## src/rtl/cpu_ctrl_pkg.sv

```systemverilog
// Shared definitions for the CPU control sequencer.
// Holds the opcode values, IR field positions, the state encoding and the opcode classifier.
// Imported by ir_decode and control_unit.
package cpu_ctrl_pkg;

  // Opcodes (ir[31:27])
  localparam logic [4:0] OP_ADD  = 5'b00011;
  localparam logic [4:0] OP_SUB  = 5'b00100;
  localparam logic [4:0] OP_AND  = 5'b00101;
  localparam logic [4:0] OP_OR   = 5'b00110;
  localparam logic [4:0] OP_SHR  = 5'b00111;
  localparam logic [4:0] OP_ROR  = 5'b01000;
  localparam logic [4:0] OP_ROL  = 5'b01001;
  localparam logic [4:0] OP_SHRA = 5'b01010;
  localparam logic [4:0] OP_SHL  = 5'b01011;
  localparam logic [4:0] OP_MUL  = 5'b01111;
  localparam logic [4:0] OP_DIV  = 5'b10000;
  localparam logic [4:0] OP_NOP  = 5'b11010;
  localparam logic [4:0] OP_HALT = 5'b11011;

  // IR field bit positions
  localparam int OPC_HI = 31;
  localparam int OPC_LO = 27;
  localparam int RA_HI  = 26;
  localparam int RA_LO  = 23;
  localparam int RB_HI  = 22;
  localparam int RB_LO  = 19;
  localparam int RC_HI  = 18;
  localparam int RC_LO  = 15;

  typedef enum logic [3:0] {
    ST_IDLE   = 4'd0,
    ST_T0     = 4'd1,
    ST_T1     = 4'd2,
    ST_T2     = 4'd3,
    ST_T3     = 4'd4,
    ST_T4     = 4'd5,
    ST_T5     = 4'd6,
    ST_T6     = 4'd7,
    ST_HALTED = 4'd8
  } state_e;

  typedef enum logic [2:0] {
    CLS_ALU3    = 3'd0,
    CLS_MULDIV  = 3'd1,
    CLS_NOP     = 3'd2,
    CLS_HALT    = 3'd3,
    CLS_ILLEGAL = 3'd4
  } op_class_e;

  function automatic op_class_e op_class(input logic [4:0] opc);
    op_class_e cls;
    case (opc)
      OP_ADD, OP_SUB, OP_AND, OP_OR, OP_SHR,
      OP_ROR, OP_ROL, OP_SHRA, OP_SHL: cls = CLS_ALU3;
      OP_MUL, OP_DIV:                  cls = CLS_MULDIV;
      OP_NOP:                          cls = CLS_NOP;
      OP_HALT:                         cls = CLS_HALT;
      default:                         cls = CLS_ILLEGAL;
    endcase
    return cls;
  endfunction

endpackage

```

## src/rtl/ir_decode.sv

```systemverilog
// Combinational IR field decoder: opcode class plus one-hot ra/rb/rc register selects.
// Ports: ir (in, 32) -> opcode (5), op_cls (class), ra_oh/rb_oh/rc_oh (16 each, one-hot).
// Zero latency; no state.
module ir_decode
  import cpu_ctrl_pkg::*;
(
  input  logic [31:0] ir,
  output logic [4:0]  opcode,
  output op_class_e   op_cls,
  output logic [15:0] ra_oh,
  output logic [15:0] rb_oh,
  output logic [15:0] rc_oh
);

  // Immediate/constant field below rc is not used by this sequencer.
  logic unused_ir;
  assign unused_ir = ^ir[RC_LO-1:0];

  always_comb begin
    opcode = ir[OPC_HI:OPC_LO];
    op_cls = op_class(ir[OPC_HI:OPC_LO]);
    ra_oh  = 16'd1 << ir[RA_HI:RA_LO];
    rb_oh  = 16'd1 << ir[RB_HI:RB_LO];
    rc_oh  = 16'd1 << ir[RC_HI:RC_LO];
  end

endmodule

```

## src/rtl/control_unit.sv

```systemverilog
// Moore sequencer producing datapath control strobes over the fixed T0..T6 micro-step schedule.
// Ports: clock, clear (async active-high), run, mem_ready, ir[31:0] in; reg_in/reg_out one-hot,
// datapath strobes, alu_op, busy, halted, illegal out. Outputs decode from the state register and ir.
module control_unit
  import cpu_ctrl_pkg::*;
(
  input  logic        clock,
  input  logic        clear,
  input  logic        run,
  input  logic        mem_ready,
  input  logic [31:0] ir,
  output logic [15:0] reg_in,
  output logic [15:0] reg_out,
  output logic        PCout,
  output logic        IncPC,
  output logic        MARin,
  output logic        memRead,
  output logic        MDRin,
  output logic        MDRout,
  output logic        IRin,
  output logic        Yin,
  output logic        Zin,
  output logic        Zhighout,
  output logic        Zlowout,
  output logic        HIin,
  output logic        LOin,
  output logic        HIout,
  output logic        LOout,
  output logic [4:0]  alu_op,
  output logic        busy,
  output logic        halted,
  output logic        illegal
);

  state_e      state_q, state_d;
  logic        illegal_q, illegal_d;
  logic [4:0]  opcode;
  op_class_e   op_cls;
  logic [15:0] ra_oh, rb_oh, rc_oh;

  ir_decode u_ir_decode (
    .ir     (ir),
    .opcode (opcode),
    .op_cls (op_cls),
    .ra_oh  (ra_oh),
    .rb_oh  (rb_oh),
    .rc_oh  (rc_oh)
  );

  // Next state. run is only consulted in IDLE and on the last step of an instruction.
  always_comb begin
    state_d   = state_q;
    illegal_d = illegal_q;
    case (state_q)
      ST_IDLE: state_d = run ? ST_T0 : ST_IDLE;
      ST_T0:   state_d = ST_T1;
      ST_T1:   state_d = mem_ready ? ST_T2 : ST_T1;
      ST_T2:   state_d = ST_T3;
      ST_T3: begin
        case (op_cls)
          CLS_ALU3, CLS_MULDIV: state_d = ST_T4;
          CLS_NOP:              state_d = run ? ST_T0 : ST_IDLE;
          CLS_HALT: begin
            state_d   = ST_HALTED;
            illegal_d = 1'b0;
          end
          default: begin
            state_d   = ST_HALTED;
            illegal_d = 1'b1;
          end
        endcase
      end
      ST_T4:   state_d = ST_T5;
      ST_T5:   state_d = (op_cls == CLS_MULDIV) ? ST_T6 : (run ? ST_T0 : ST_IDLE);
      ST_T6:   state_d = run ? ST_T0 : ST_IDLE;
      ST_HALTED: state_d = ST_HALTED;
      default: state_d = ST_IDLE;
    endcase
  end

  always_ff @(posedge clock or posedge clear) begin
    if (clear) begin
      state_q   <= ST_IDLE;
      illegal_q <= 1'b0;
    end else begin
      state_q   <= state_d;
      illegal_q <= illegal_d;
    end
  end

  // Strobe decode. IDLE (the reset state) leaves every output at its 0 default,
  // so clear forces all outputs low without waiting for a clock.
  always_comb begin
    reg_in   = '0;
    reg_out  = '0;
    PCout    = 1'b0;
    IncPC    = 1'b0;
    MARin    = 1'b0;
    memRead  = 1'b0;
    MDRin    = 1'b0;
    MDRout   = 1'b0;
    IRin     = 1'b0;
    Yin      = 1'b0;
    Zin      = 1'b0;
    Zhighout = 1'b0;
    Zlowout  = 1'b0;
    HIin     = 1'b0;
    LOin     = 1'b0;
    HIout    = 1'b0;
    LOout    = 1'b0;
    alu_op   = 5'd0;
    case (state_q)
      ST_T0: begin
        PCout = 1'b1;
        MARin = 1'b1;
        IncPC = 1'b1;
      end
      ST_T1: begin
        memRead = 1'b1;
        MDRin   = 1'b1;
      end
      ST_T2: begin
        MDRout = 1'b1;
        IRin   = 1'b1;
      end
      ST_T3: begin
        if (op_cls == CLS_ALU3) begin
          reg_out = rb_oh;
          Yin     = 1'b1;
        end else if (op_cls == CLS_MULDIV) begin
          reg_out = ra_oh;
          Yin     = 1'b1;
        end
      end
      ST_T4: begin
        if (op_cls == CLS_ALU3) begin
          reg_out = rc_oh;
          Zin     = 1'b1;
          alu_op  = opcode;
        end else if (op_cls == CLS_MULDIV) begin
          reg_out = rb_oh;
          Zin     = 1'b1;
          alu_op  = opcode;
        end
      end
      ST_T5: begin
        if (op_cls == CLS_ALU3) begin
          Zlowout = 1'b1;
          reg_in  = ra_oh;
        end else if (op_cls == CLS_MULDIV) begin
          Zlowout = 1'b1;
          LOin    = 1'b1;
        end
      end
      ST_T6: begin
        Zhighout = 1'b1;
        HIin     = 1'b1;
      end
      default: ;
    endcase
  end

  assign busy    = (state_q != ST_IDLE) && (state_q != ST_HALTED);
  assign halted  = (state_q == ST_HALTED);
  assign illegal = (state_q == ST_HALTED) && illegal_q;

endmodule
```

## config.mk

```make
export PLATFORM = asap7
export DESIGN_NAME = control_unit
export DESIGN_NICKNAME = d
export VERILOG_FILES = /design/src/rtl/cpu_ctrl_pkg.sv /design/src/rtl/ir_decode.sv /design/src/rtl/control_unit.sv
export SDC_FILE = /design/constraint.sdc
export NUM_CORES = 1
export LEC_CHECK = 0
export ABC_CLOCK_PERIOD_IN_PS = 210
export BUFFER_PORTS_ARGS = -buffer_cell BUFx2_ASAP7_75t_R
export CORE_UTILIZATION = 39
export CORNER = TC
export DETAILED_ROUTE_END_ITERATION = 8
export PLACE_DENSITY = 0.78
export SLEW_MARGIN = 25
export SYNTH_ARGS = -nofsm -noshare
export SYNTH_HDL_FRONTEND = slang
export SYNTH_SLANG_ARGS = --single-unit
```

## constraint.sdc

```tcl
# times in ps, capacitances in fF
create_clock -name clock -period 210 [get_ports clock]
set_input_delay 10.5 -clock clock [delete_from_list [all_inputs] [get_ports clock]]
set_output_delay 10.5 -clock clock [all_outputs]
set_load 1 [all_outputs]
```

## asap7_excerpts/config.mk

```make
# Excerpt of asap7/config.mk
# The design's config.mk overrides what is set with ?=.
export DONT_USE_CELLS          = *x1p*_ASAP7* *xp*_ASAP7*
export DONT_USE_CELLS          += SDF* ICG*
export IO_PLACER_H             ?= M4
export IO_PLACER_V             ?= M5
export MIN_ROUTING_LAYER       ?= M2
export MIN_CLK_ROUTING_LAYER   ?= M4
export MAX_ROUTING_LAYER       ?= M7
```

## asap7_excerpts/tech.lef

```lef
# Excerpt of asap7/lef/asap7_tech_1x_201209.lef
LAYER M1
  TYPE ROUTING ;
  DIRECTION VERTICAL ;
  PITCH 0.036 ;
  WIDTH 0.018 ;
END M1
LAYER M2
  TYPE ROUTING ;
  DIRECTION HORIZONTAL ;
  WIDTH 0.018 ;
  PITCH 0.045 0.036 ;
END M2
LAYER M3
  TYPE ROUTING ;
  DIRECTION VERTICAL ;
  PITCH 0.036 ;
  WIDTH 0.018 ;
END M3
LAYER M4
  TYPE ROUTING ;
  DIRECTION HORIZONTAL ;
  PITCH 0.048 ;
  WIDTH 0.024 ;
END M4
LAYER M5
  TYPE ROUTING ;
  DIRECTION VERTICAL ;
  PITCH 0.048 ;
  WIDTH 0.024 ;
END M5
LAYER M6
  TYPE ROUTING ;
  DIRECTION HORIZONTAL ;
  PITCH 0.064 ;
  WIDTH 0.032 ;
END M6
LAYER M7
  TYPE ROUTING ;
  DIRECTION VERTICAL ;
  PITCH 0.064 ;
  WIDTH 0.032 ;
  TYPE ROUTING ;
  DIRECTION VERTICAL ;
END M7
# Excerpt of asap7/lef/asap7sc7p5t_28_R_1x_220121a.lef
SITE asap7sc7p5t
  CLASS CORE ;
  SIZE 0.054 BY 0.270 ;
END asap7sc7p5t
```

## asap7_excerpts/setRC.tcl

```tcl
# Excerpt of asap7/setRC.tcl
# Resistance in kohm and capacitance in fF, per um of wire. Final timing uses extracted values instead.
set_layer_rc -layer M2 -resistance 4.62311E-02 -capacitance 1.84542E-01
set_layer_rc -layer M3 -resistance 3.63251E-02 -capacitance 1.53955E-01
set_layer_rc -layer M4 -resistance 2.03083E-02 -capacitance 1.89434E-01
set_layer_rc -layer M5 -resistance 1.93005E-02 -capacitance 1.71593E-01
set_layer_rc -layer M6 -resistance 1.18619E-02 -capacitance 1.76146E-01
set_layer_rc -layer M7 -resistance 1.25311E-02 -capacitance 1.47030E-01
set_wire_rc -signal -resistance 3.23151E-02 -capacitance 1.73323E-01
set_wire_rc -clock -resistance 5.13971E-02 -capacitance 1.44549E-01
```

## asap7_excerpts/cells.lib

```liberty
/* An excerpt, not the whole library; the values are those that the flow read. Cells: for some kinds
   of gate, the type with the most total area after synthesis of the first run. It also covers part
   of the worst setup path after layout of the first run. Delay tables are given for some arcs of
   that path. Of an arc's conditions, only those that set its delay on the path are kept. Further
   tables are examples, with their first few index points only. All files have the units and
   conditions of the first. Other cells, attributes and tables are omitted. */
/* asap7/lib/NLDM/asap7sc7p5t_AO_RVT_TT_nldm_211120.lib.gz */
library (asap7sc7p5t_AO_RVT_TT_nldm_211120) {
  delay_model : table_lookup;
  capacitive_load_unit (1,ff);
  leakage_power_unit : "1pW";
  time_unit : "1ps";
  voltage_unit : "1V";
  nom_temperature : 25;
  nom_voltage : 0.7;
  operating_conditions (PVT_0P7V_25C) {
    process : 1;
    temperature : 25;
    voltage : 0.7;
  }
  lu_table_template (delay_template_7x7_x1) {
    variable_1 : input_net_transition;
    variable_2 : total_output_net_capacitance;
  }
  cell (AO222x2_ASAP7_75t_R) {
    area : 0.17496;
    leakage_power () {
      value : 205.099;
    }
    pin (Y) {
      direction : output;
      function : "(A1 * A2) + (B1 * B2) + (C1 * C2)";
      timing () {
        related_pin : "B2";
        timing_sense : positive_unate;
        timing_type : combinational;
        when : "(A1 * !A2 * B1 * C1 * !C2)";
        cell_fall (delay_template_7x7_x1) {
          index_1 ("5, 10, 20, 40, 80, 160, 320");
          index_2 ("1.44, 2.88, 5.76, 11.52, 23.04, 46.08, 92.16");
          values ( \
            "42.2949, 46.7368, 53.7021, 65.134, 85.2266, 123.309, 198.401", \
            "43.6506, 48.0945, 55.0252, 66.4688, 86.5594, 124.627, 199.734", \
            "46.171, 50.6048, 57.5901, 69.0315, 89.1372, 127.196, 202.305", \
            "51.3454, 55.7939, 62.7657, 74.2267, 94.3349, 132.397, 207.505", \
            "60.6401, 65.158, 72.1587, 83.6967, 103.754, 141.843, 216.941", \
            "74.995, 79.7733, 87.055, 98.9081, 119.311, 157.56, 232.633", \
            "95.654, 100.929, 108.818, 121.101, 141.859, 180.182, 255.676" \
          );
        }
      }
    }
    pin (A1) {
      direction : input;
      capacitance : 0.547959;
    }
    pin (A2) {
      direction : input;
      capacitance : 0.514666;
    }
    pin (B1) {
      direction : input;
      capacitance : 0.544398;
    }
    pin (B2) {
      direction : input;
      capacitance : 0.499046;
    }
    pin (C1) {
      direction : input;
      capacitance : 0.589144;
    }
    pin (C2) {
      direction : input;
      capacitance : 0.545787;
    }
  }
}
/* asap7/lib/NLDM/asap7sc7p5t_INVBUF_RVT_TT_nldm_220122.lib.gz */
library (asap7sc7p5t_INVBUF_RVT_TT_nldm_211120) {
  cell (INVx1_ASAP7_75t_R) {
    area : 0.04374;
    leakage_power () {
      value : 51.1588;
    }
    pin (Y) {
      direction : output;
      function : "!A";
    }
    pin (A) {
      direction : input;
      capacitance : 0.619928;
    }
  }
}
/* asap7/lib/NLDM/asap7sc7p5t_SEQ_RVT_TT_nldm_220123.lib */
library (asap7sc7p5t_SEQ_RVT_TT_nldm_220123) {
  cell (DFFASRHQNx1_ASAP7_75t_R) {
    area : 0.37908;
    leakage_power () {
      value : 288.555;
    }
    pin (QN) {
      direction : output;
      function : "IQN";
    }
    pin (CLK) {
      direction : input;
      capacitance : 0.462899;
    }
    pin (D) {
      direction : input;
      capacitance : 0.561679;
    }
    pin (RESETN) {
      direction : input;
      capacitance : 0.73979;
    }
    pin (SETN) {
      direction : input;
      capacitance : 1.07945;
    }
    ff (IQN,IQNN) {
      clear : "!SETN";
      clocked_on : "CLK";
      next_state : "!D";
      preset : "!RESETN";
    }
  }
}
/* asap7/lib/NLDM/asap7sc7p5t_SIMPLE_RVT_TT_nldm_211120.lib.gz */
library (asap7sc7p5t_SIMPLE_RVT_TT_nldm_211120) {
  lu_table_template (delay_template_7x7_x1) {
    variable_1 : input_net_transition;
    variable_2 : total_output_net_capacitance;
  }
  power_lut_template (power_template_7x7_x1) {
    variable_1 : input_transition_time;
    variable_2 : total_output_net_capacitance;
  }
  cell (AND2x2_ASAP7_75t_R) {
    area : 0.08748;
    leakage_power () {
      value : 149.786;
    }
    pin (Y) {
      direction : output;
      function : "(A * B)";
      internal_power () {
        related_pin : "B";
        rise_power (power_template_7x7_x1) {
          index_1 ("5, 10, 20");
          index_2 ("1.44, 2.88, 5.76");
          values ( \
            "0.175097, 0.183024, 0.191141", \
            "0.171715, 0.179555, 0.187858", \
            "0.165623, 0.170173, 0.177414" \
          );
        }
      }
    }
    pin (A) {
      direction : input;
      capacitance : 0.483326;
    }
    pin (B) {
      direction : input;
      capacitance : 0.526322;
    }
  }
  cell (AND3x2_ASAP7_75t_R) {
    area : 0.10206;
    pin (Y) {
      direction : output;
      function : "(A * B * C)";
      timing () {
        related_pin : "C";
        timing_sense : positive_unate;
        timing_type : combinational;
        cell_fall (delay_template_7x7_x1) {
          index_1 ("5, 10, 20, 40, 80, 160, 320");
          index_2 ("1.44, 2.88, 5.76, 11.52, 23.04, 46.08, 92.16");
          values ( \
            "17.7053, 20.6706, 25.814, 35.4365, 54.2806, 91.8007, 166.704", \
            "19.4887, 22.4499, 27.6048, 37.2251, 56.0749, 93.5979, 168.503", \
            "23.2296, 26.1804, 31.3764, 41.001, 59.8454, 97.3404, 172.246", \
            "29.616, 32.6338, 37.8482, 47.4532, 66.34, 103.829, 178.717", \
            "38.3855, 41.6545, 47.0114, 56.7818, 75.6489, 113.197, 188.102", \
            "50.3919, 53.9539, 59.6777, 69.6448, 88.5729, 126.202, 201.071", \
            "66.3133, 70.486, 76.8115, 87.1175, 106.069, 143.533, 218.475" \
          );
        }
      }
    }
    pin (A) {
      direction : input;
      capacitance : 0.590458;
    }
    pin (B) {
      direction : input;
      capacitance : 0.550805;
    }
    pin (C) {
      direction : input;
      capacitance : 0.584114;
    }
  }
}
```

* Word-level counts from Yosys, hierarchy flattened *
Memories as Yosys holds them, arrays and structs flattened.
Index checks and enable logic that the tools add are counted.

cells by class
  shift-type cells = 3
  bitwise operators = 1
  reductions and logical operators = 9
  equality and inequality tests = 12
  muxes and demuxes = 27

operator list
  cell                                                                 count
  16-bit two-way mux                                                   6
  1-bit by 4-bit << shifter with 16-bit output (first input constant)  3
  16-bit one-hot mux with 2 select lines                               1
  4-bit one-hot mux with 8 select lines                                1
  4-bit by 3-bit == test with 1-bit output (second input constant)     4
  5-bit two-way mux                                                    3
  1-bit two-way mux                                                    13
  4-bit by 2-bit == test with 1-bit output (second input constant)     2
  4-bit one-hot mux with 2 select lines                                1
  3-bit by 2-bit == test with 1-bit output (second input constant)     2
  4-bit by 1-bit == test with 1-bit output (second input constant)     1
  4-bit == test (second input constant)                                1
  4-bit logical NOT                                                    1
  4-bit two-way mux                                                    1
  4-bit != test (second input constant)                                1
  4-bit nonzero test                                                   1
  2-bit OR reduction                                                   2
  3-bit by 1-bit == test with 1-bit output (second input constant)     1
  3-bit logical NOT                                                    1
  3-bit OR reduction                                                   1
  1-bit logical AND                                                    2
  1-bit one-hot mux with 2 select lines                                1
  2-bit AND reduction                                                  1
  1-bit NOT                                                            1

word-level totals
  memories = 1
  register bits after elaboration = 5
  input bits = 36
  word-level logic and storage cells = 55
  ROM bits = 96

memory list
  memory            words  width  read ports  clocked after memory_dff  wr ports  RTL line            RTL
  (name not given)  32     3      1           0                         0         cpu_ctrl_pkg.sv:53  case (opc)

* Logic depth before layout (Yosys ltp) *
Gate-level depths: netlist of the first run.
An unclocked memory read counts as a cell.

  depth after elaboration = 5
  gate-level depth with buffers = 7
  gate-level depth less buffers = 5

* Modules after synthesis *
From an unflattened synthesis of the first run, not the netlist that was laid out.

unflattened totals
  cell total of the unflattened synthesis = 245
  area, all modules = 24.961 sq um

by module, submodules not included
  module        cells each  times used  sequential area each (sq um)  area each (sq um)
  control_unit  135         1           1.895                         15.790
  ir_decode     110         1           0.000                         9.171

* Worst setup path after synthesis of the first run *
No wires, ideal clock.

  path type = register to output
  start point = reg state_q[0]
  end point = out reg_out[11]
  path buffers = 1
  arrival time = 231.2 ps
  slack = -31.6 ps
  required time = 199.5 ps
  cell stages (with the launch flop) = 7
  path through = DFFASRHQNx1 -> NOR2x2 -> AND3x2 -> BUFx6f -> OA21x2 -> OA211x2 -> AO222x2

between the ends
  cells in the longest elaborated chain, start to end = 2
  elaborated cells on any way between the ends = 3
  those cells by class = 2 x eq/ne; 1 x mux

RTL lines
  element                                     RTL line             RTL
  from (decl)                                 control_unit.sv:35   state_e state_q, state_d;
  from (signal assigned)                      control_unit.sv:86   state_q <= state_d;
  4-bit by 3-bit == test with 1-bit output    control_unit.sv:112  case (state_q)
  16-bit one-hot mux with 2 select lines (*)  control_unit.sv:112
  to (decl)                                   control_unit.sv:13   output logic [15:0] reg_out,

Mark *: on every way between the ends. The rest lies on a longest branch, timed or not.

* Final worst setup path of the first run *
  start point = reg state_q[2]
  end point = out reg_out[11]

The elaborated chain is that of the path after synthesis.

* Use of the excerpt's cells after synthesis of the first run *
instances and area
  cell              count  area of all instances (sq um)
  AND2x2            30     2.624
  AO222x2           12     2.100
  DFFASRHQNx1       5      1.895
  INVx1             22     0.962
  AND3x2            1      0.102
  other types (26)  88     8.806
  all cells         158    16.490

* Cell delays on the worst setup path of the routed design of the first run *
Extracted parasitics: loads include the wires, and delays are computed at the effective capacitance, not at the whole load.

launch
  path type = register to output
  launch clock arrival = 35.7 ps

arcs
  cell         timing arc  edges         input wire delay (ps)  input transition (ps)  fanout  load (fF)  arc delay (ps)  output arrival (ps)
  DFFASRHQNx1  CLK -> QN   rise -> rise  0.0                    12.1                   3       3.80       71.8            107.5
  NOR2x2       A -> Y      rise -> fall  0.2                    48.2                   2       1.46       19.4            127.1
  AND3x2       C -> Y      fall -> fall  0.1                    18.6                   7       4.87       28.8            156.0
  OA21x2       B -> Y      fall -> fall  0.8                    22.3                   3       1.68       23.5            180.3
  OA211x2      A1 -> Y     fall -> fall  0.1                    12.2                   4       2.70       36.7            217.0
  AO222x2      B2 -> Y     fall -> fall  0.4                    20.0                   1       0.68       43.8            261.2
  BUFx2        A -> Y      fall -> fall  0.1                    12.8                   1       1.16       20.6            281.9

end of the path
  arrival time = 282.0 ps
  required time = 199.5 ps
  slack = -82.5 ps

==> impl_metrics.sql, run 1 <==
INSERT INTO impl_metrics (metric_group, metric, value, unit) VALUES
('yosys', 'yosysSeqAreaShare', '0.1149', ''),
('critical_path', 'critical_path.top_delay_family', 'compound AO/OA/AOI/OAI gates', ''),
('yosys', 'synth.yosys.warnings', '1', ''),
('critical_path', 'r2r-end', 'state_q[2]', ''),
('clock_network', 'clock_sinks', '5', ''),
('critical_path', 'cp_max_fanout', '7', ''),
('clock_network', 'clock_tree.htree_level_count', '1', ''),
('grt', 'grt.overflow.total', '0', ''),
('worst_hold_path', 'hold_path_class', 'input pin to async pin', ''),
('grt', 'grt.total_usage', '0.08405', ''),
('route', 'drt-initial-drc-count', '19', ''),
('cells_and_area', 'filler_cell_count', '229', ''),
('power_and_ir_drop', 'power.ir.vdd_worst', '1.315', 'mV'),
('timing', 'final_critical_path_setup_slack', '-82.47', 'ps'),
('die', 'die_width', '8.502', 'um'),
('route', 'via_per_inst', '6.262', ''),
('route', 'drcViolationCount', '0', ''),
('yosys', 'synth_compound_gate_area_share', '0.2723', ''),
('critical_path', 'rr_startpoint', 'state_q[0]', ''),
('die', 'die-area', '72.28', 'sq um'),
('die', 'placementRows', '23', ''),
('cells_and_area', 'multi_input_area', '13.46', 'sq um'),
('timing', 'finalCriticalPeriod', '292.5', 'ps'),
('cells_and_area', 'final_area', '27.10', 'sq um'),
('critical_path', 'worstSetupStartpointType', 'register', ''),
('timing', 'grt_setup_unrepaired', 'true', ''),
('yosys', 'synth.cell_area', '16.49', 'sq um'),
('critical_path', 'timing.critical_path.cells', 'NOR2x2, AND3x2, OA21x2, OA211x2, AO222x2, BUFx2', ''),
('timing', 'final_report_setup_violation_count', '56', ''),
('status', 'run_status', 'complete, but fails checks', ''),
('timing', 'max_slew_margin', '0.8492', ''),
('status', 'violations', 'negative setup slack', ''),
('route', 'wirelength_m2', '157', 'um'),
('grt', 'grt_first_pass_wirelength', '775', 'um'),
('critical_path', 'cp_num_buf_inv', '1', ''),
('route', 'drt-wirelength-per-cell', '1.621', 'um'),
('clock_network', 'clk_path_buf_depth', '2', ''),
('critical_path', 'crit_cells', '6', ''),
('power_and_ir_drop', 'cellLeakagePower', '35.32', 'nW'),
('placement', 'gpl.final_weighted_congestion', '0.4917', ''),
('timing', 'finalHoldViolations', '0', ''),
('route', 'firstDrtPassIters', '3', ''),
('route', 'drt-total-wl', '488', 'um'),
('timing', 'min_period_over_period', '1.393', ''),
('clock_network', 'cts_tree', 'done', ''),
('critical_path', 'timing.critical_path.arrival', '282', 'ps'),
('clock_network', 'clk_latency', '37', 'ps'),
('critical_path', 'r2r.worst_path.cells', '6', ''),
('yosys', 'post_synth_num_cell_types', '31', ''),
('cells_and_area', 'sequential_cell_area', '1.895', 'sq um'),
('placement', 'postPlaceCellArea', '24.33', 'sq um'),
('yosys', 'synth_area_leader_cell', 'AND2x2', ''),
('critical_path', 'cpMaxStageDelayCell', 'DFFASRHQNx1', ''),
('run', 'max-cap-violations', '0', ''),
('critical_path', 'cp_data_required_time', '200', 'ps'),
('route', 'num_vias', '1885', ''),
('yosys', 'ys_ff_latch', '5', ''),
('clock_network', 'clk_pin_slew', '14', 'ps'),
('cells_and_area', 'fraction_of_final_layout_cells_sized_beyond_drive_strength_1', '0.6863', ''),
('yosys', 'postSynthCellCount', '158', ''),
('timing', 'finalMaxSlewViolations', '0', ''),
('timing', 'final.setup_skew', '2.506', 'ps'),
('cells_and_area', 'final_cell_count_no_fill', '301', ''),
('yosys', 'netlist.area_leader.share', '0.1592', ''),
('critical_path', 'reg2reg_setup_slack', '-26', 'ps'),
('placement', 'dp_hpwl', '411.5', 'um'),
('timing', 'maxClockFrequency', '3419', 'MHz'),
('clock_network', 'tritoncts.num_buffers', '3', ''),
('cells_and_area', 'area.growth.synth_to_final', '64.37', '%'),
('timing', 'max_slew.worst_pin.slew', '48.25', 'ps'),
('critical_path', 'worst_setup_path_end_kind', 'output port', '');
==> timing repair <==
action | 4_1_cts | 5_1_grt
setup endpoints to repair | 56 | 58
endpoints found under the hold margin | 5 | 0
cloned | 0 | 0
hold buffers | 2 | 0
pin swaps | 1 | 1
gates resized for setup | 40 | 14
setup buffers | 2 | 3
==> routing by layer <==
metal / track usage / share of wire / up-vias
M5: 0.03875 / 0.082 / 0
M1: - / - / 764
M4: 0.03752 / 0.13 / 42
M7: 0 / 0 / -
M3: 0.1625 / 0.46 / 142
M2: 0.1731 / 0.32 / 937
M6: 0 / 0 / 0
==> tightest hold or removal path, delay by kind of cell <==
kind	cells	cell delay, ps
buf+inv	4	70
==> through the flow <==
step / setup TNS (ps) / hold WS, ps / utilization / total power [W] / setup WS, ps
after global routing: -3264 / 15.66 / 0.6792 / 0.00008977 / -90.94
after global placement: -955.4 / 20.51 / 0.6098 / 0.00005310 / -38.30
after CTS: -2855 / 14.57 / 0.6661 / 0.00008596 / -81.27
after floorplan: -569.2 / 0.006654 / - / 0.00003699 / -31.46
final: -2867 / 13.44 / 0.6792 / 0.00008630 / -82.47
after detailed placement: -1027 / 20.73 / 0.6098 / 0.00005349 / -41.09
==> power breakdown <==
group	switching [W]	internal (W)
Clock	0.0000128	0.0000191
Sequential	0	0.0000188
Combinational	0.0000207	0.0000150
Total	0.0000334	0.0000528
==> layout make-up <==
class | instances | area share
Timing Repair Buffer | 100 | 0.3211
Tap cell | 46 | 0.04949
Multi-Input combinational cell | 116 | 0.4965
Tie cell | 7 | 0.01130
Sequential cell | 5 | 0.06993
Clock buffer | 4 | 0.01076
Inverter | 23 | 0.04088
==> cells in the mapped netlist, drive strengths merged <==
library cell,instances
AND2,30
AND3,28
INV,23
AO222,12
BUF,12
AND4,8
NOR2,6
DFFASRHQN,5
OA211,5
AO221,4
OA21,4
AO21,3
OR2,3
AND5,2
AOI21,2
NAND2,2
OR3,2
OR4,2
OAI21,1
OAI22,1
OR5,1
TIEHI,1
TIELO,1
==> logic make-up after synthesis <==
| family | Yosys count |
|---|---|
| compound gates | 32 |
| buf+inv | 35 |
| flops | 5 |
| other cells | 2 |
| simple gates | 84 |
==> state kept, by name (all words and copies together), names as in the netlist <==
name,count
state_q,4
illegal_q,1
==> worst max path at each step <==
stage	from	endpoint	slack [ps]
3_5_place_dp	state_q[2]	reg_out[11]	-41
3_3_place_gp	state_q[2]	reg_out[12]	-38
5_1_grt	state_q[2]	reg_out[12]	-91
2_1_floorplan	state_q[0]	reg_out[11]	-31
6_report	state_q[2]	reg_out[11]	-82
4_1_cts	state_q[2]	reg_out[12]	-81
==> cells in the final DEF, fill, tap and decap left out, drive strengths merged, types with 2 or more instances in the layout <==
cell / netlist / layout
OR2: 3 / 3
TIEHI: 1 / 5
DFFASRHQN: 5 / 5
OR3: 2 / 2
AO222: 12 / 12
NAND2: 2 / 2
INV: 23 / 23
AOI21: 2 / 2
AND3: 28 / 28
OR4: 2 / 2
AND2: 30 / 30
AO221: 4 / 4
NOR2: 6 / 6
AND5: 2 / 2
TIELO: 1 / 2
AO21: 3 / 3
OA21: 4 / 4
OA211: 5 / 5
BUF: 12 / 104
AND4: 8 / 8
Note: power is estimated with default switching activity, not from simulation.
==> run 2: changes to the inputs <==
CORE_UTILIZATION = 45   (was 39)
PLACE_DENSITY = 0.8   (was 0.78)
SYNTH_HIERARCHICAL = 1   (was not set)
SYNTH_MINIMUM_KEEP_SIZE = 0   (was not set)
==> run 2 against run 1 <==
Net effect:
- the run still ends with negative setup slack unresolved
- synthesized cell count increased by 55%
- non-clock buffer count grew 16
- hold slack lost 4.9 ps
- worst setup slack better by 25 ps
- power increased to 4.7 times the previous value
- sequential power rose to 2.6 times the previous value
- via count up 41%
- critical endpoint is now reg_out[3]
- largest power group unchanged
==> impl_metrics.sql, run 2 <==
INSERT INTO impl_metrics (metric_group, metric, value, unit) VALUES
('power_and_ir_drop', 'combinationalPowerShare', '0.804', ''),
('clock_network', 'clock_sinks', '5', ''),
('status', 'run_status', 'complete, but fails checks', ''),
('yosys', 'ys_ff_latch', '5', ''),
('cells_and_area', 'area.growth.synth_to_final', '53.85', '%'),
('yosys', 'synth_comb_area_leader', 'simple AND/OR/NAND/NOR gates', ''),
('critical_path', 'critical_path.max_stage_delay', '68', 'ps'),
('cells_and_area', 'biggestRegsByFlops', 'state_q: 4 flops, illegal_q: 1 flops', ''),
('placement', 'gpl.final_weighted_congestion', '0.5362', ''),
('grt', 'grt_pass1_vias', '2487', ''),
('clock_network', 'clock_tree.root_cell', 'BUFx2', ''),
('critical_path', 'critical_path.top_delay_family', 'buffers and inverters', ''),
('power_and_ir_drop', 'report.power.total', '0.0004041', 'W'),
('yosys', 'synthAdderAreaFrac', '0', ''),
('route', 'drt-wirelength-per-cell', '1.907', 'um'),
('route', 'drt-total-wl', '740', 'um'),
('critical_path', 'worstSetupStartpointType', 'register', ''),
('die', 'die-area', '89.25', 'sq um'),
('route', 'drcViolationCount', '0', ''),
('clock_network', 'clk_latency', '35', 'ps'),
('die', 'dieHeight', '9.447', 'um'),
('run', 'max-cap-violations', '0', ''),
('timing', 'min_period_over_period', '1.274', ''),
('route', 'm4RoutedLength', '81', 'um'),
('yosys', 'synth-async-reset-ratio', '1.000', ''),
('yosys', 'synth_compound_gate_area_share', '0.3107', ''),
('clock_network', 'tritoncts.num_buffers', '3', ''),
('cells_and_area', 'layout.cells.most_common_list', 'BUFx3 (48), AO22x1 (42), BUFx6f (40)', ''),
('route', 'via_per_inst', '6.869', ''),
('cells_and_area', 'commonest_non_fill_non_tap_cell_in_the_layout', 'BUFx3', ''),
('cells_and_area', 'fin_nets', '371', ''),
('worst_hold_path', 'hold_end', 'state_q[0]', ''),
('power_and_ir_drop', 'share_clk_of_total_power', '0.074', ''),
('power_and_ir_drop', 'cellLeakagePower', '46.56', 'nW'),
('timing', 'finalHoldViolations', '0', ''),
('power_and_ir_drop', 'powerDensity', '10520', 'nW/um^2'),
('critical_path', 'timing.critical_path.cells', 'INVx1, AND4x1, BUFx6f, AO22x1, BUFx3', ''),
('cells_and_area', 'post-route-util', '0.7121', ''),
('critical_path', 'launching_element_of_the_worst_setup_path', 'state_q[2]', ''),
('critical_path', 'crit_cells', '5', ''),
('grt', 'grt_first_pass_wirelength', '1150', 'um'),
('critical_path', 'cp_max_fanout', '21', ''),
('timing', 'final_critical_path_setup_slack', '-57.57', 'ps'),
('grt', 'grt.overflow.total', '0', ''),
('critical_path', 'r2r-end', 'state_q[2]', ''),
('timing', 'maxClockFrequency', '3737', 'MHz'),
('yosys', 'netlist.area_leader.share', '0.2629', ''),
('timing', 'final_report_setup_violation_count', '55', ''),
('yosys', 'synth.yosys.warnings', '33', ''),
('die', 'placementRows', '27', ''),
('critical_path', 'timing.critical_path.arrival', '257', 'ps'),
('grt', 'grt.total_usage', '0.09838', ''),
('yosys', 'most_common_cell_in_the_synthesized_netlist', 'AO22x1', ''),
('critical_path', 'cpMaxStageDelayCell', 'DFFASRHQNx1', ''),
('timing', 'max_slew.worst_pin.slew', '47.27', 'ps'),
('clock_network', 'clock_tree.htree_level_count', '1', ''),
('yosys', 'synth.cell_area', '24.96', 'sq um'),
('die', 'pin_count', '91', ''),
('power_and_ir_drop', 'switching_power', '0.0001580', 'W'),
('timing', 'max_slew_margin', '0.8523', ''),
('clock_network', 'cts_tree', 'done', ''),
('yosys', 'synthXorXnorAreaFrac', '0', ''),
('critical_path', 'cp_num_buf_inv', '3', ''),
('cells_and_area', 'final_antenna_diode_count', '0', ''),
('die', 'initial_core_utilization', '0.4628', ''),
('cells_and_area', 'fraction_of_final_layout_cells_sized_beyond_drive_strength_1', '0.5898', ''),
('power_and_ir_drop', 'power.internal', '0.0002461', 'W'),
('worst_hold_path', 'timing.hold.worst_path_depth', '2', ''),
('yosys', 'post_synth_num_cell_types', '30', ''),
('power_and_ir_drop', 'sw_frac_of_total', '0.3909', ''),
('die', 'core', '53.93', 'sq um'),
('route', 'm3RoutedLength', '380', 'um'),
('critical_path', 'r2r.worst_path.cells', '5', ''),
('route', 'wirelength_m2', '252', 'um'),
('yosys', 'netlist_top_cells_count', 'AO22x1 (50), AND2x2 (45), AND3x1 (41)', ''),
('placement', 'dp_hpwl', '529.2', 'um'),
('timing', 'final.setup_skew', '1.914', 'ps'),
('timing', 'finalCriticalPeriod', '267.6', 'ps'),
('power_and_ir_drop', 'power.ir.vdd_worst', '2.727', 'mV'),
('placement', 'numPortBuffers', '73', ''),
('route', 'drt-initial-drc-count', '51', ''),
('die', 'die_width', '9.447', 'um'),
('critical_path', 'cp_data_required_time', '200', 'ps'),
('cells_and_area', 'registers.top_by_ff_count', 'state_q', ''),
('cells_and_area', 'flip_flop_count_of_the_largest_register_all_copies_and_words_added', '4', ''),
('yosys', 'synth-main-ff-cell', 'DFFASRHQNx1', ''),
('critical_path', 'worst_setup_path_end_kind', 'output port', ''),
('yosys', 'yosysSeqAreaShare', '0.07593', ''),
('yosys', 'synth_area_leader_cell', 'AO22x1', ''),
('route', 'route.antenna.remaining_nets', '0', ''),
('critical_path', 'timing_worst_setup_path_type', 'register to output port', ''),
('worst_hold_path', 'hold_path_startpoint', 'mem_ready', ''),
('yosys', 'synth-simple-area-share', '0.4387', ''),
('worst_hold_path', 'hold_path_class', 'input pin to register', ''),
('clock_network', 'clk_pin_slew', '11', 'ps'),
('cells_and_area', 'final_area', '38.40', 'sq um'),
('placement', 'postPlaceCellArea', '32.00', 'sq um'),
('grt', 'grt_start_max_net_pins', '33', ''),
('yosys', 'synth_area_leaders', 'AO22x1 (26%), AND2x2 (16%), AND3x1 (14%)', ''),
('route', 'firstDrtPassIters', '3', ''),
('timing', 'finalMaxSlewViolations', '0', ''),
('status', 'violations', 'negative setup slack', ''),
('cells_and_area', 'filler_cell_count', '281', ''),
('route', 'num_vias', '2665', ''),
('yosys', 'postSynthCellCount', '245', ''),
('clock_network', 'clk_path_buf_depth', '2', ''),
('critical_path', 'reg2reg_setup_slack', '-17', 'ps'),
('power_and_ir_drop', 'power.share.sequential', '0.122', ''),
('timing', 'grt_setup_unrepaired', 'true', ''),
('critical_path', 'rr_startpoint', 'state_q[2]', ''),
('timing', 'holdWs', '8.519', 'ps'),
('yosys', 'avgSynthCellArea', '0.1019', 'sq um');
run 2: changes by cell type after synthesis, moves of 4 or more:
cell,before,now
OA211x2,5,1
AO22x1,0,50
AND3x1,25,41
AND2x4,0,4
BUFx3,1,13
AO222x2,12,0
AND2x2,30,45
BUFx2,8,22
run 2: timing repair:
item / in CTS / in global routing
hold buffers: 2 / 0
hold endpoints to repair: 5 / 0
gates resized for setup: 114 / 26
pin swaps: 45 / 17
cloned: 5 / 0
setup buffers: 13 / 3
endpoints found under the setup margin: 54 / 56
run 2: worst max path at each step:
stage,endpoint,slack [ps]
2_1_floorplan,reg_in[10],-25
3_3_place_gp,reg_out[11],-73
3_5_place_dp,reg_out[11],-77
4_1_cts,reg_in[8],-53
5_1_grt,reg_in[4],-63
6_report,reg_out[3],-58
run 2: kinds of logic after synthesis:
family                 after synthesis
AOI/OAI and AO/OA                   61
buffers and inverters               62
DFF                                  5
other                                2
and+or+nand+nor                    115
run 2: layout make-up:
cell class,count,area [sq um],share of cell area
tap,54,1.575,0.04100
tie,7,0.3062,0.007973
clock buffer,4,0.2916,0.007593
sequential,5,1.895,0.04935
inverter,24,1.341,0.03493
multi-input combinational,178,20.31,0.5289
timing repair buffer,116,12.68,0.3303
run 2: power groups by stage:
stage | Combinational (W) | Clock [W] | Sequential, W
finish | 0.000325 | 0.0000299 | 0.0000493
global route | 0.000336 | 0.0000317 | 0.0000499
CTS | 0.000283 | 0.0000302 | 0.0000493
detailed placement | 0.000214 | 0 | 0.0000495
global placement | 0.000212 | 0 | 0.0000492
floorplan | 0.000146 | 0 | 0.0000538
run 2: per-layer routing:
metal,up-vias,global-route usage,share of wire
M7,-,0,0
M6,0,0,0
M5,0,0.02030,0.034
M4,36,0.03145,0.11
M3,198,0.2154,0.51
M2,1399,0.2045,0.34
M1,1032,-,-
run 2: through the flow:
| step | setup WS (ps) | instances | TNS (ps) |
|---|---|---|---|
| final | -57.57 | 388 | -2181 |
| after global routing | -63.32 | 388 | -2510 |
| after CTS | -52.74 | 387 | -2011 |
| after detailed placement | -76.90 | 363 | -2604 |
| after global placement | -73.45 | 363 | -2535 |
| after floorplan | -24.58 | 250 | -630.4 |
==> run 3: changes to the inputs <==
CELL_PAD_IN_SITES_DETAIL_PLACEMENT = 0   (was not set)
CELL_PAD_IN_SITES_GLOBAL_PLACEMENT = 1   (was not set)
CORE_UTILIZATION = 32   (was 45)
PLACE_DENSITY = 0.89   (was 0.8)
SKIP_CTS_REPAIR_TIMING = 1   (was not set)
==> run 3 against run 2 <==
Net effect:
- the run still ends with negative setup slack unresolved
- die area is 31% higher
- global-route usage shrank 3.0 points
- core utilization shrank 21 points
- clock power grew 5%
- combinational power is 15% lower
- critical path type is now input pin to output port
- non-clock buffer count shrank 2
- clock skew fell by 0.28 ps
==> impl_metrics.sql, run 3 (synthesis results as in run 2) <==
INSERT INTO impl_metrics (metric_group, metric, value, unit) VALUES
('placement', 'place_inst', '370', ''),
('timing', 'finalCriticalPeriod', '266.5', 'ps'),
('critical_path', 'critical_path.max_stage_delay', '42', 'ps'),
('timing', 'maxClockFrequency', '3752', 'MHz'),
('die', 'die_width', '10.83', 'um'),
('critical_path', 'critPathMostFrequentCell', 'BUFx6f', ''),
('route', 'wirelength_m2', '262', 'um'),
('die', 'dieHeight', '10.83', 'um'),
('clock_network', 'cts_tree', 'done', ''),
('route', 'drcViolationCount', '0', ''),
('timing', 'max_slew_margin', '0.8211', ''),
('clock_network', 'tritoncts.num_buffers', '3', ''),
('cells_and_area', 'commonest_non_fill_non_tap_cell_in_the_layout', 'BUFx3', ''),
('timing', 'min_period_over_period', '1.269', ''),
('power_and_ir_drop', 'cellLeakagePower', '46.27', 'nW'),
('placement', 'gpl.final_weighted_congestion', '0.5117', ''),
('route', 'drt-wirelength-per-cell', '1.911', 'um'),
('power_and_ir_drop', 'powerDensity', '9445', 'nW/um^2'),
('critical_path', 'cpMaxStageDelayCell', 'AND4x2', ''),
('power_and_ir_drop', 'report.power.total', '0.0003591', 'W'),
('timing', 'final.setup.tns', '-2208', 'ps'),
('power_and_ir_drop', 'sw_frac_of_total', '0.4107', ''),
('cells_and_area', 'fraction_of_final_layout_cells_sized_beyond_drive_strength_1', '0.6133', ''),
('status', 'violations', 'negative setup slack', ''),
('critical_path', 'timing.critical_path.cells', 'BUFx12f, INVx8, BUFx6f, OA211x2, AO21x2, INVx3, AND2x4, AND4x2, BUFx6f, AND2x4, BUFx6f', ''),
('timing', 'grt_setup_unrepaired', 'true', ''),
('critical_path', 'r2r-end', 'state_q[1]', ''),
('die', 'core', '76.05', 'sq um'),
('critical_path', 'cp_data_required_time', '200', 'ps'),
('route', 'drt-total-wl', '755', 'um'),
('grt', 'grt_start_max_net_pins', '33', ''),
('placement', 'dp_hpwl', '546.5', 'um'),
('clock_network', 'clk_path_buf_depth', '2', ''),
('clock_network', 'clock_tree.root_cell', 'BUFx2', ''),
('grt', 'grt.overflow.total', '0', ''),
('route', 'num_vias', '2540', ''),
('power_and_ir_drop', 'combinationalPowerShare', '0.772', ''),
('timing', 'final.setup_skew', '1.632', 'ps'),
('critical_path', 'launching_element_of_the_worst_setup_path', 'ir[29]', ''),
('cells_and_area', 'layout.cells.most_common_list', 'BUFx3 (48), AND3x1 (39), BUFx6f (36)', ''),
('power_and_ir_drop', 'power.share.sequential', '0.141', ''),
('cells_and_area', 'biggestRegsByFlops', 'state_q: 4 flops, illegal_q: 1 flops', ''),
('critical_path', 'r2r.worst_path.cells', '6', ''),
('die', 'pin_count', '91', ''),
('timing', 'final_critical_path_setup_slack', '-56.50', 'ps'),
('timing', 'finalMaxSlewViolations', '0', ''),
('grt', 'grt.total_usage', '0.06840', ''),
('clock_network', 'clock_tree.htree_level_count', '1', ''),
('route', 'm3RoutedLength', '401', 'um'),
('critical_path', 'worst_setup_path_end_kind', 'output port', ''),
('critical_path', 'timing_worst_setup_path_type', 'input pin to output port', ''),
('route', 'firstDrtPassIters', '3', ''),
('critical_path', 'timing.critical_path.arrival', '256', 'ps'),
('die', 'die-area', '117.3', 'sq um'),
('die', 'initial_core_utilization', '0.3282', ''),
('status', 'run_status', 'complete, but fails checks', ''),
('clock_network', 'clock_sinks', '5', ''),
('timing', 'final_report_setup_violation_count', '55', ''),
('timing', 'finalHoldViolations', '0', ''),
('power_and_ir_drop', 'power.internal', '0.0002116', 'W'),
('grt', 'grt_pass1_vias', '2326', ''),
('critical_path', 'endpoint', 'reg_in[9]', ''),
('die', 'placementRows', '32', ''),
('critical_path', 'cp_max_fanout', '8', ''),
('critical_path', 'rr_startpoint', 'state_q[2]', ''),
('route', 'route.antenna.remaining_nets', '0', ''),
('power_and_ir_drop', 'power.ir.vdd_worst', '3.863', 'mV'),
('route', 'via_per_inst', '6.430', ''),
('critical_path', 'reg2reg_setup_slack', '-23', 'ps'),
('run', 'max-cap-violations', '0', ''),
('placement', 'numPortBuffers', '73', ''),
('route', 'maxUsedRoutingLayer', 'M5', ''),
('power_and_ir_drop', 'share_clk_of_total_power', '0.087', ''),
('critical_path', 'worstSetupStartpointType', 'input pin', ''),
('grt', 'grt_first_pass_wirelength', '1085', 'um'),
('cells_and_area', 'final_cell_count_no_fill', '395', ''),
('clock_network', 'clk_latency', '36', 'ps'),
('clock_network', 'clk_pin_slew', '12', 'ps'),
('cells_and_area', 'fin_nets', '368', ''),
('cells_and_area', 'flip_flop_count_of_the_largest_register_all_copies_and_words_added', '4', ''),
('route', 'drt-initial-drc-count', '71', ''),
('power_and_ir_drop', 'switching_power', '0.0001475', 'W'),
('timing', 'max_slew.worst_pin.slew', '57.26', 'ps'),
('cells_and_area', 'final_antenna_diode_count', '0', ''),
('cells_and_area', 'area.growth.synth_to_final', '52.34', '%'),
('cells_and_area', 'registers.top_by_ff_count', 'state_q', ''),
('route', 'm4RoutedLength', '67', 'um'),
('placement', 'placement.setup.worst_slack', '-77.03', 'ps'),
('worst_hold_path', 'hold_path_class', 'input pin to register', '');
==> run 3: cell type report <==
| class | count | area (sq um) |
|---|---|---|
| Tie cell | 7 | 0.3062 |
| Fill cell | 434 | 38.02 |
| Inverter | 24 | 1.327 |
| Tap cell | 64 | 1.866 |
| Multi-Input combinational cell | 177 | 20.32 |
| Sequential cell | 5 | 1.895 |
| Timing Repair Buffer | 114 | 12.01 |
| Clock buffer | 4 | 0.2916 |
==> run 3: worst min-delay path by stage <==
stage / startpoint / endpoint / slack, ps / cells past startpoint
2_1_floorplan: clear / illegal_q / 0.007 / 1
3_3_place_gp: clear / state_q[1] / 19 / 2
3_5_place_dp: clear / state_q[1] / 19 / 2
4_1_cts: clear / state_q[1] / -20 / 2
5_1_grt: mem_ready / state_q[0] / 3 / 2
6_report: mem_ready / state_q[0] / 5 / 2
==> run 3: power groups by stage <==
stage	logic [W]	clock network (W)	registers, W
floorplan	0.000146	0	0.0000538
global route	0.000289	0.0000333	0.0000514
CTS	0.000206	0.0000310	0.0000509
finish	0.000277	0.0000313	0.0000505
global placement	0.000204	0	0.0000512
detailed placement	0.000207	0	0.0000506
==> run 3: metrics by stage <==
| stage | hold WS, ps | utilization | area, sq um |
|---|---|---|---|
| after global placement | 18.88 | 0.4212 | 32.03 |
| after detailed placement | 19.03 | 0.4212 | 32.03 |
| final | 5.017 | 0.5000 | 38.02 |
| after floorplan | 0.006654 | - | 25.98 |
| after CTS | -19.72 | 0.4250 | 32.32 |
| after global routing | 3.339 | 0.5000 | 38.02 |
==> run 3: metal layers <==
layer	track usage	up-vias
M3	0.1481	166
M5	0.01736	0
M1	-	1024
M6	0	0
M7	0	-
M4	0.01939	38
M2	0.1441	1312
==> run 3: worst max-delay path: cells and delay by family <==
family	cells	cell delay, ps
and+or+nand+nor	3	89
buffers and inverters	6	83
AOI/OAI and AO/OA	2	68
